**src/rtl/control_sequencer.sv**
```systemverilog
// control_sequencer: FETCH/EXEC1/EXEC2/SHIFT/HALT control unit and opcode decoder for the accumulator CPU.
// Latency: strobes are combinational from the state register, IR, flags and shift counter. Instructions take 2 or 3 cycles, or 1+SHAMT cycles for shifts of 2 or more.
// Backpressure: MEM_READY low stalls FETCH, STA-EXEC1 and EXEC2 for one cycle each, and no strobe fires twice.
// Ports: CLK/RESET (sync, active-high); IR/SHAMT opcode and shift count; EQ/MI accumulator flags;
//        MEM_READY RAM handshake; RUN leaves HALT; FETCH..HALTED one-hot state; the rest are datapath strobes.
module control_sequencer #(
  parameter int SHW      = 4,
  parameter bit HAS_WAIT = 1'b1
) (
  input  logic           CLK,
  input  logic           RESET,
  input  logic [3:0]     IR,
  input  logic [SHW-1:0] SHAMT,
  input  logic           EQ,
  input  logic           MI,
  input  logic           MEM_READY,
  input  logic           RUN,
  output logic           FETCH,
  output logic           EXEC1,
  output logic           EXEC2,
  output logic           SHIFT,
  output logic           HALTED,
  output logic           IR_LOAD,
  output logic           EXTRA,
  output logic           Wren,
  output logic           MUX1,
  output logic           MUX3,
  output logic           MUX3_useAllBits,
  output logic           PC_sload,
  output logic           PC_cnt_en,
  output logic           ACC_EN,
  output logic           ACC_LOAD,
  output logic           ACC_SHIFTIN,
  output logic           ADDSUB
);

  localparam logic [3:0] OP_LDA = 4'h0;
  localparam logic [3:0] OP_STA = 4'h1;
  localparam logic [3:0] OP_ADD = 4'h2;
  localparam logic [3:0] OP_SUB = 4'h3;
  localparam logic [3:0] OP_JMP = 4'h4;
  localparam logic [3:0] OP_JMI = 4'h5;
  localparam logic [3:0] OP_JEQ = 4'h6;
  localparam logic [3:0] OP_STP = 4'h7;
  localparam logic [3:0] OP_LDI = 4'h8;
  localparam logic [3:0] OP_LSR = 4'hA;
  localparam logic [3:0] OP_ASR = 4'hB;

  typedef enum logic [2:0] {
    S_FETCH = 3'd0,
    S_EXEC1 = 3'd1,
    S_EXEC2 = 3'd2,
    S_SHIFT = 3'd3,
    S_HALT  = 3'd4
  } state_t;

  state_t         state_q, state_d;
  logic [SHW-1:0] cnt_q, cnt_d;
  logic           mem_rdy;
  logic           shift_in;

  // Without wait states the RAM is always considered ready.
  assign mem_rdy  = HAS_WAIT ? MEM_READY : 1'b1;
  // Arithmetic shift replicates the sign bit; logical shift fills with zero.
  assign shift_in = (IR == OP_ASR) & MI;

  always_ff @(posedge CLK) begin
    if (RESET) begin
      state_q <= S_FETCH;
      cnt_q   <= '0;
    end else begin
      state_q <= state_d;
      cnt_q   <= cnt_d;
    end
  end

  always_comb begin
    state_d         = state_q;
    cnt_d           = cnt_q;
    FETCH           = 1'b0;
    EXEC1           = 1'b0;
    EXEC2           = 1'b0;
    SHIFT           = 1'b0;
    HALTED          = 1'b0;
    IR_LOAD         = 1'b0;
    EXTRA           = 1'b0;
    Wren            = 1'b0;
    MUX1            = 1'b0;
    MUX3            = 1'b0;
    MUX3_useAllBits = 1'b0;
    PC_sload        = 1'b0;
    PC_cnt_en       = 1'b0;
    ACC_EN          = 1'b0;
    ACC_LOAD        = 1'b0;
    ACC_SHIFTIN     = 1'b0;
    ADDSUB          = 1'b0;

    case (state_q)
      S_FETCH: begin
        FETCH   = 1'b1;
        IR_LOAD = mem_rdy;
        if (mem_rdy) state_d = S_EXEC1;
      end

      S_EXEC1: begin
        EXEC1   = 1'b1;
        state_d = S_FETCH;
        case (IR)
          OP_LDA, OP_ADD, OP_SUB: begin
            EXTRA   = 1'b1;
            MUX1    = 1'b1;
            state_d = S_EXEC2;
          end
          OP_STA: begin
            // Address and write enable are held until the RAM accepts the write.
            MUX1 = 1'b1;
            Wren = 1'b1;
            if (mem_rdy) PC_cnt_en = 1'b1;
            else         state_d   = S_EXEC1;
          end
          OP_JMP: PC_sload = 1'b1;
          OP_JMI: begin
            PC_sload  = MI;
            PC_cnt_en = ~MI;
          end
          OP_JEQ: begin
            PC_sload  = EQ;
            PC_cnt_en = ~EQ;
          end
          OP_LDI: begin
            MUX3      = 1'b1;
            ACC_EN    = 1'b1;
            ACC_LOAD  = 1'b1;
            PC_cnt_en = 1'b1;
          end
          OP_LSR, OP_ASR: begin
            if (SHAMT == '0) begin
              PC_cnt_en = 1'b1;
            end else begin
              // The first shift happens here, so SHIFT only covers the remaining SHAMT-1.
              ACC_EN          = 1'b1;
              MUX3_useAllBits = 1'b1;
              ACC_SHIFTIN     = shift_in;
              if (SHAMT == SHW'(1)) begin
                PC_cnt_en = 1'b1;
              end else begin
                cnt_d   = SHAMT - SHW'(1);
                state_d = S_SHIFT;
              end
            end
          end
          OP_STP: begin
            PC_cnt_en = 1'b1;
            state_d   = S_HALT;
          end
          default: PC_cnt_en = 1'b1;
        endcase
      end

      S_EXEC2: begin
        EXEC2 = 1'b1;
        if (!mem_rdy) begin
          MUX1 = 1'b1;
        end else begin
          ACC_EN          = 1'b1;
          ACC_LOAD        = 1'b1;
          PC_cnt_en       = 1'b1;
          ADDSUB          = (IR == OP_ADD);
          MUX3            = (IR == OP_LDA);
          MUX3_useAllBits = (IR == OP_LDA);
          state_d         = S_FETCH;
        end
      end

      S_SHIFT: begin
        SHIFT           = 1'b1;
        ACC_EN          = 1'b1;
        MUX3_useAllBits = 1'b1;
        ACC_SHIFTIN     = shift_in;
        cnt_d           = cnt_q - SHW'(1);
        if (cnt_q == SHW'(1)) begin
          PC_cnt_en = 1'b1;
          state_d   = S_FETCH;
        end
      end

      S_HALT: begin
        HALTED = 1'b1;
        if (RUN) state_d = S_FETCH;
      end

      default: state_d = S_FETCH;
    endcase
  end

endmodule

```
**config.mk**
```make
export PLATFORM = ihp-sg13g2
export DESIGN_NAME = control_sequencer
export DESIGN_NICKNAME = d
export VERILOG_FILES = /design/src/rtl/control_sequencer.sv
export SDC_FILE = /design/constraint.sdc
export NUM_CORES = 1
export LEC_CHECK = 0
export BUFFER_PORTS_ARGS = -buffer_cell sg13g2_buf_2
export CORE_AREA = 18 18 81 84
export CTS_CLUSTER_DIAMETER = 200
export DETAILED_ROUTE_END_ITERATION = 8
export DIE_AREA = 0 0 99 102
export GPL_ROUTABILITY_DRIVEN = 0
export PLACE_DENSITY = 0.71
export SETUP_SLACK_MARGIN = 0.15
export SLEW_MARGIN = 0
export SYNTH_ARGS = -nofsm -noshare
export SYNTH_HDL_FRONTEND = slang
export SYNTH_SLANG_ARGS = --single-unit
```
**constraint.sdc**
```tcl
create_clock -name CLK -period 3.09 [get_ports CLK]
set_clock_uncertainty 0.15 [all_clocks]
set_input_delay 0.618 -clock CLK [delete_from_list [all_inputs] [get_ports CLK]]
set_output_delay 0.618 -clock CLK [all_outputs]
set_load 0.01 [all_outputs]
```
==> metrics.md, run 1 <==
| Metric | Value |
|---|---|
| Status | complete, no violations |
| CP cell instances | buf_2 -> nand3b_1 -> nor2_2 -> o21ai_1 -> o21ai_1 -> a21oi_1 -> buf_2 |
| Largest net degree at the start of global routing | 9 |
| Routed WL | 3.60 mm |
| Mapped cell area | 1490 um2 |
| CTS Hold Buffers Added | 0 |
| Seq cells post-synth | 7 |
| Clock slew at reported path FFs | 0.05 ns |
| Period minus WS final | 2.28 ns |
| Routed wl Metal3 | 1.42 mm |
| H-tree level count | 1 |
| DR pass1 iterations | 4 |
| Data required time of the worst path | 2.32 ns |
| Synthesized instance count | 129 |
| DRT Metal2 WL | 2.11 mm |
| Highest Signal Layer | Metal4 |
| P per Cell Area | 129 nW/um2 |
| Area after DPL | 1770 um2 |
| DR WL/cell | 21.1 um |
| Post-CTS resize count | 0 |
| Placed cells | 167 |
| Iter 0 DRT Violations | 72 |
| Final design utilization | 44.9% |
| Die Span Y | 102 um |
| Hold Crit Class | register to register |
| Ports | 31 |
| Compound-Gate Fraction of Synth Area | 21.7% |
| Yosys warning count | 1 |
| Post-synth cell types | 29 |
| DR vias | 993 |
| HPWL after DPL | 2.98 mm |
| Final hold violation count | 0 |
| ANT cells | 0 |
| XOR/XNOR share of the synthesized area | 0.976% |
| Sink Count | 7 |
| Commonest non-fill, non-tap cells in the layout | 33 x buf_2, 20 x o21ai_1, 13 x nor3_1 |
| VDD IR max | 1.01 mV |
| Setup violations, final | 0 |
| FF/Latch Area | 343 um2 |
| CP arrival | 1.52 ns |
| Simple-Gate Fraction of Synth Area | 43.2% |
| Fin cells | 171 |
| Leakage power | 140 nW |
| Tcrit/Tclk final | 73.9% |
| Max Root-Sink Buffers | 2 |
| Grt total ovfl | 0 |
| Slowest cell on the critical path | nand3b_1 |
| Seq/Total Area, Yosys | 23.0% |
| Top delay family on crit path | simple AND/OR/NAND/NOR gates |
| Root Buffer | buf_2 |
| Design Power | 0.232 mW |
| Unrepaired setup endpoints after global routing | no |
| Initial antenna violation count | 0 |
| Commonest non-fill, non-tap cell in the layout | buf_2 |
| Nets | 186 |
| CTS tree | done |
| Cell area after layout | 1800 um2 |
| Setup CP Type | primary input to output pin |
| TAP cells | 0 |
| Die area | 10100 um2 |
| Layout area overhead | 21.0% |
| Post-CTS setup buffers | 0 |
| Worst slew margin | 89.5% |
| Metal4 WL | 71 um |
| Worst-skew pair later-pin latency | 0.15 ns |
| CORE AREA | 4010 um2 |
| Drc violations | 0 |
| First-pass GRT wire length | 5.86 mm |
| Width of the die | 99 um |
| Vias in the first global route | 975 |
| Port bufs | 30 |
| Multiplexer share of the synthesized area | 0% |
| # fillers | 284 |
| Num CTS Buffers | 3 |
| Antenna Violating Nets Remaining | 0 |
| Initial Util | 37.1% |
| Max Cap Viol | 0 |
| Mean Syn Cell Area | 11.5 um2 |
| Buf/Inv on CP | 2 |
| Measured slew at the worst slew-check pin | 0.263 ns |
| Via density | 5.81 |
| Largest family of logic cells by synthesized area | simple AND/OR/NAND/NOR gates |
| Peak Freq | 0.438 GHz |
| CP max stage delay | 0.24 ns |
| Startpoint types | primary input |
| Multi-input logic area | 980 um2 |
| Gr usage total | 5.09% |
| Slew Limit Fails | 0 |
| Share of cells above drive strength 1 | 21.1% |
| CP max FO | 8 |
| Rows | 17 |
| Pins over their fanout limit | 0 |
| Crit end category | output pin |
| TNS Setup | 0 ns |
==> power breakdown <==
part / internal (mW) / total, mW / switching [mW]
sequential: 0.127 / 0.130 / 0.00281
clock: 0.0201 / 0.0400 / 0.0198
combinational: 0.0259 / 0.0623 / 0.0364
==> layer usage <==
metal   up-vias  GRT usage (%)
Metal1      527              -
Metal2      448           13.7
Metal3       18           7.32
Metal4        0              0
Metal5        -              0
==> stage by stage <==
stage	setup WS [ns]	hold slack, ns
6_report	0.806	0.170
5_1_grt	0.692	0.203
4_1_cts	0.805	0.174
3_5_place_dp	0.807	0.161
3_3_place_gp	0.837	0.152
2_1_floorplan	1.09	0.125
==> state kept, by name, summed over array words and instances, names as in the netlist <==
| signal | flops |
|---|---|
| cnt_q | 4 |
| state_q | 3 |
==> cells by family (layout without fill, tap and decap cells) <==
family / count (synthesis) / in the layout
AOI/OAI and AO/OA: 34 / 34
and+or+nand+nor: 69 / 69
other: 1 / 7
DFF: 7 / 7
xor gates and xnor gates: 1 / 1
buffers and inverters: 17 / 53
==> cell usage after synthesis <==
cell | n | area share [%]
nand3_1 | 7 | 4.3
dfrbpq_1 | 7 | 23
nor3_1 | 13 | 7.9
nor2_2 | 1 | 0.73
inv_1 | 9 | 3.3
nand2b_1 | 4 | 2.4
o21ai_1 | 20 | 12
buf_8 | 2 | 3.2
a21o_1 | 2 | 1.7
xor2_1 | 1 | 0.98
and2_1 | 3 | 1.8
nand2_1 | 7 | 3.4
or3_1 | 2 | 1.7
or3_2 | 1 | 0.98
nand3b_1 | 4 | 3.4
or2_1 | 3 | 1.8
a22oi_1 | 1 | 0.73
buf_2 | 2 | 1.2
and4_1 | 2 | 2.0
nor4_1 | 3 | 2.2
nor2b_1 | 7 | 4.3
and3_1 | 1 | 0.85
a21oi_1 | 10 | 6.1
nor2_1 | 11 | 5.4
a221oi_1 | 1 | 0.98
inv_2 | 1 | 0.49
tiehi | 1 | 0.49
buf_1 | 1 | 0.49
buf_4 | 2 | 2.0
==> tightest hold or removal path, delay by kind of cell, from the launching register on <==
family          cells  cell delay (ns)
compound gates      2             0.09
flops               1             0.19
==> cell type report <==
| type | count | share of cell area (%) |
|---|---|---|
| Sequential cell | 7 | 19.1 |
| Multi-Input combinational cell | 104 | 54.4 |
| Tie cell | 7 | 2.82 |
| Clock buffer | 3 | 1.51 |
| Clock inverter | 1 | 0.302 |
| Timing Repair Buffer | 39 | 18.8 |
| Inverter | 10 | 3.13 |
==> path summary, 6_finish.rpt <==
| path | start | endpoint | slack (ns) | cells after the start |
|---|---|---|---|---|
| setup / recovery | IR[1] | PC_cnt_en | 0.81 | 7 |
| setup reg to reg | state_q[0]$_SDFFE_PP0P_ | state_q[0]$_SDFFE_PP0P_ | 1.70 | 6 |
| hold reg to reg | cnt_q[3]$_SDFFE_PP0P_ | cnt_q[3]$_SDFFE_PP0P_ | 0.17 | 2 |
| hold / removal | cnt_q[3]$_SDFFE_PP0P_ | cnt_q[3]$_SDFFE_PP0P_ | 0.17 | 2 |
Note: power is estimated with default switching activity, not from simulation.
==> run 2, diff against run 1 <==
--- a/config.mk
+++ b/config.mk
@@ -5,13 +5,14 @@
 export SDC_FILE = /design/constraint.sdc
 export NUM_CORES = 1
 export LEC_CHECK = 0
+export ABC_AREA = 1
 export BUFFER_PORTS_ARGS = -buffer_cell sg13g2_buf_2
 export CORE_AREA = 18 18 81 84
 export CTS_CLUSTER_DIAMETER = 200
 export DETAILED_ROUTE_END_ITERATION = 8
 export DIE_AREA = 0 0 99 102
 export GPL_ROUTABILITY_DRIVEN = 0
-export PLACE_DENSITY = 0.71
+export PLACE_DENSITY = 0.67
 export SETUP_SLACK_MARGIN = 0.15
 export SLEW_MARGIN = 0
 export SYNTH_ARGS = -nofsm -noshare
==> constraint.sdc (replaced) <==
create_clock -name CLK -period 2.13 [get_ports CLK]
set_clock_uncertainty 0.15 [all_clocks]
set_input_delay 0.426 -clock CLK [delete_from_list [all_inputs] [get_ports CLK]]
set_output_delay 0.426 -clock CLK [all_outputs]
set_load 0.01 [all_outputs]
==> metrics.md, run 2 <==
| Metric | Value |
|---|---|
| CTS tree | done |
| TAP cells | 0 (unchanged) |
| Worst slew margin | 89.8% (+0.26 points) |
| Post-CTS setup buffers | 0 (unchanged) |
| Drc violations | 0 (unchanged) |
| Setup CP Type | primary input to output pin |
| Most flops, register | cnt_q |
| First-pass GRT wire length | 5.44 mm (-7.2%) |
| Unrepaired setup endpoints after global routing | no |
| Seq/Total Area, Yosys | 25.8% (+2.7 points) |
| CP arrival | 1.17 ns (-0.35 ns) |
| Top cell by count, worst path | buf_2 |
| Worst Slack Setup Final | 0.387 ns (-0.420 ns) |
| Startpoint types | primary input |
| Max Root-Sink Buffers | 2 (unchanged) |
| CP max stage delay | 0.17 ns (-0.07 ns) |
| Peak Freq | 0.574 GHz |
| Port bufs | 30 (unchanged) |
| Commonest non-fill, non-tap cell in the layout | buf_2 |
| Max Cap Viol | 0 (unchanged) |
| P per Cell Area | 190 nW/um2 (+47%) |
| Initial Util | 33.2% (-3.9 points) |
| Top delay family on crit path | simple AND/OR/NAND/NOR gates |
| ANT cells | 0 (unchanged) |
| Tcrit/Tclk final | 81.8% |
| CORE AREA | 4010 um2 (unchanged) |
| Seq cells post-synth | 7 (unchanged) |
| Max reg flops | 4 (unchanged) |
| Post-CTS resize count | 0 (unchanged) |
| H-tree level count | 1 (unchanged) |
| Synthesized instance count | 128 (-0.78%) |
| Top-area cell type share of the netlist area | 25.8% (+2.7 points) |
| Sink Count | 7 (unchanged) |
| Antenna Violating Nets Remaining | 0 (unchanged) |
| Yosys warning count | 1 (unchanged) |
| Area leader, netlist | dfrbpq_1 |
| Post-synth cell types | 22 (-24%) |
| Leakage power | 148 nW (+5.9%) |
| Slew Limit Fails | 0 (unchanged) |
| HPWL after DPL | 2.78 mm (-6.6%) |
| Commonest non-fill, non-tap cells in the layout | 33 x buf_2, 28 x nand2_1, 19 x inv_1 |
| CTS Hold Buffers Added | 0 (unchanged) |
| Worst-skew pair later-pin latency | 0.15 ns (about the same) |
| Mean Syn Cell Area | 10.4 um2 (-9.8%) |
| Status | complete, no violations |
| DR pass1 iterations | 2 (-2) |
| Buf/Inv on CP | 2 (unchanged) |
| Top post-synthesis cells by area | dfrbpq_1 26%, nand2_1 15%, nand3_1 12% |
| Pins over their fanout limit | 0 (unchanged) |
| Clock slew at reported path FFs | 0.05 ns (about the same) |
| Width of the die | 99 um (unchanged) |
| Top flop regs | cnt_q (4), state_q (3) |
| Pre-CTS setup slack | 0.368 ns (-0.439 ns) |
| Rows | 17 (unchanged) |
| Iter 0 DRT Violations | 108 (+50%) |
| Root Buffer | buf_2 |
| Ports | 31 (unchanged) |
| Synth top cells by count | 28 x nand2_1, 18 x inv_1, 18 x nand3_1 |
| Num CTS Buffers | 3 (unchanged) |
| Design Power | 0.321 mW (+38%) |
| Final design utilization | 42.1% (-2.8 points) |
| Period minus WS final | 1.74 ns |
| CP max FO | 4 (-4) |
| Hold WS | 0.187 ns (+0.0164 ns) |
| Top-count cell post-synth | nand2_1 |
| DR vias | 886 (-11%) |
| TNS Setup | 0 ns (unchanged) |
| Hold Crit Class | register to register |
| Die area | 10100 um2 (unchanged) |
| Via density | 5.24 (-9.7%) |
| Measured slew at the worst slew-check pin | 0.257 ns (-0.00643 ns) |
| Routed WL | 3.23 mm (-10%) |
| Setup violations, final | 0 (unchanged) |
| Gr usage total | 4.77% (-0.32 points) |
| Data required time of the worst path | 1.55 ns (-0.77 ns) |
| CP cell instances | buf_2 -> nor2_1 -> nand3_1 -> and2_1 -> a21oi_1 -> nand2b_1 -> buf_2 |
| Final hold violation count | 0 (unchanged) |
| Nets | 184 (-1.1%) |
| Die Span Y | 102 um (unchanged) |
| Grt total ovfl | 0 (unchanged) |
| Crit end category | output pin |
| Vias in the first global route | 934 (-4.2%) |
| Primary FF master, synth | dfrbpq_1 |
| Initial antenna violation count | 0 (unchanged) |
| Slowest cell on the critical path | nand3_1 |
| DR WL/cell | 19.1 um (-9.3%) |
| Largest net degree at the start of global routing | 9 (unchanged) |
| Mapped cell area | 1330 um2 (-10%) |
| Share of cells above drive strength 1 | 24.9% (+3.8 points) |
| # fillers | 281 (-1.1%) |
| Layout area overhead | 26.7% |
| VDD IR max | 1.19 mV (+18%) |
run 2: final cells by class:
cell class              instances  area [um2]  share of cell area, %
inverters                      21         127                   7.53
repair buffers                 31         279                   16.6
multi-input cells              99         855                   50.6
flip-flops and latches          7         343                   20.3
tie cells                       7        50.8                   3.01
clock inverters                 1        5.44                  0.323
clock buffers                   3        27.2                   1.61
run 2: cells by family (layout without fill, tap and decap cells):
kind of cell,after synthesis,count (layout),share of synthesized area (%)
AO/OA/AOI/OAI,16,16,11.4
buffers and inverters,21,56,9.54
flip-flops,7,7,25.8
other,1,7,0.545
AND/OR/NAND/NOR,83,83,52.7
run 2: where the power goes:
part	total, mW	internal [mW]	switching, mW
clock network	0.0587	0.0292	0.0294
registers	0.187	0.183	0.00367
logic	0.0748	0.0311	0.0437
run 2: through the flow:
step / cell area [um2] / instances
final: 1690 / 169
after CTS: 1690 / 169
after global placement: 1650 / 165
after detailed placement: 1650 / 165
after global routing: 1690 / 169
after floorplan: 1380 / 134
run 2: worst min-delay path, cell delays in order, from the launching register on:
cell      delay, ns
dfrbpq_1       0.19
nand3_1        0.05
a21oi_1        0.06
run 2: worst paths after layout:
path | startpoint | endpoint | slack, ns | cells after the start
max | SHAMT[0] | ACC_EN | 0.39 | 7
min | cnt_q[3]$_SDFFE_PP0P_ | cnt_q[3]$_SDFFE_PP0P_ | 0.19 | 2
max reg2reg | state_q[0]$_SDFFE_PP0P_ | state_q[0]$_SDFFE_PP0P_ | 0.78 | 10
min reg2reg | cnt_q[3]$_SDFFE_PP0P_ | cnt_q[3]$_SDFFE_PP0P_ | 0.19 | 2
run 2: metal layers:
layer	wire length (um)	global-route usage, %	vias up
Metal3	1340	6.87	9
Metal4	35	0	0
Metal1	-	-	495
Metal5	0	0	-
Metal2	1850	12.8	382
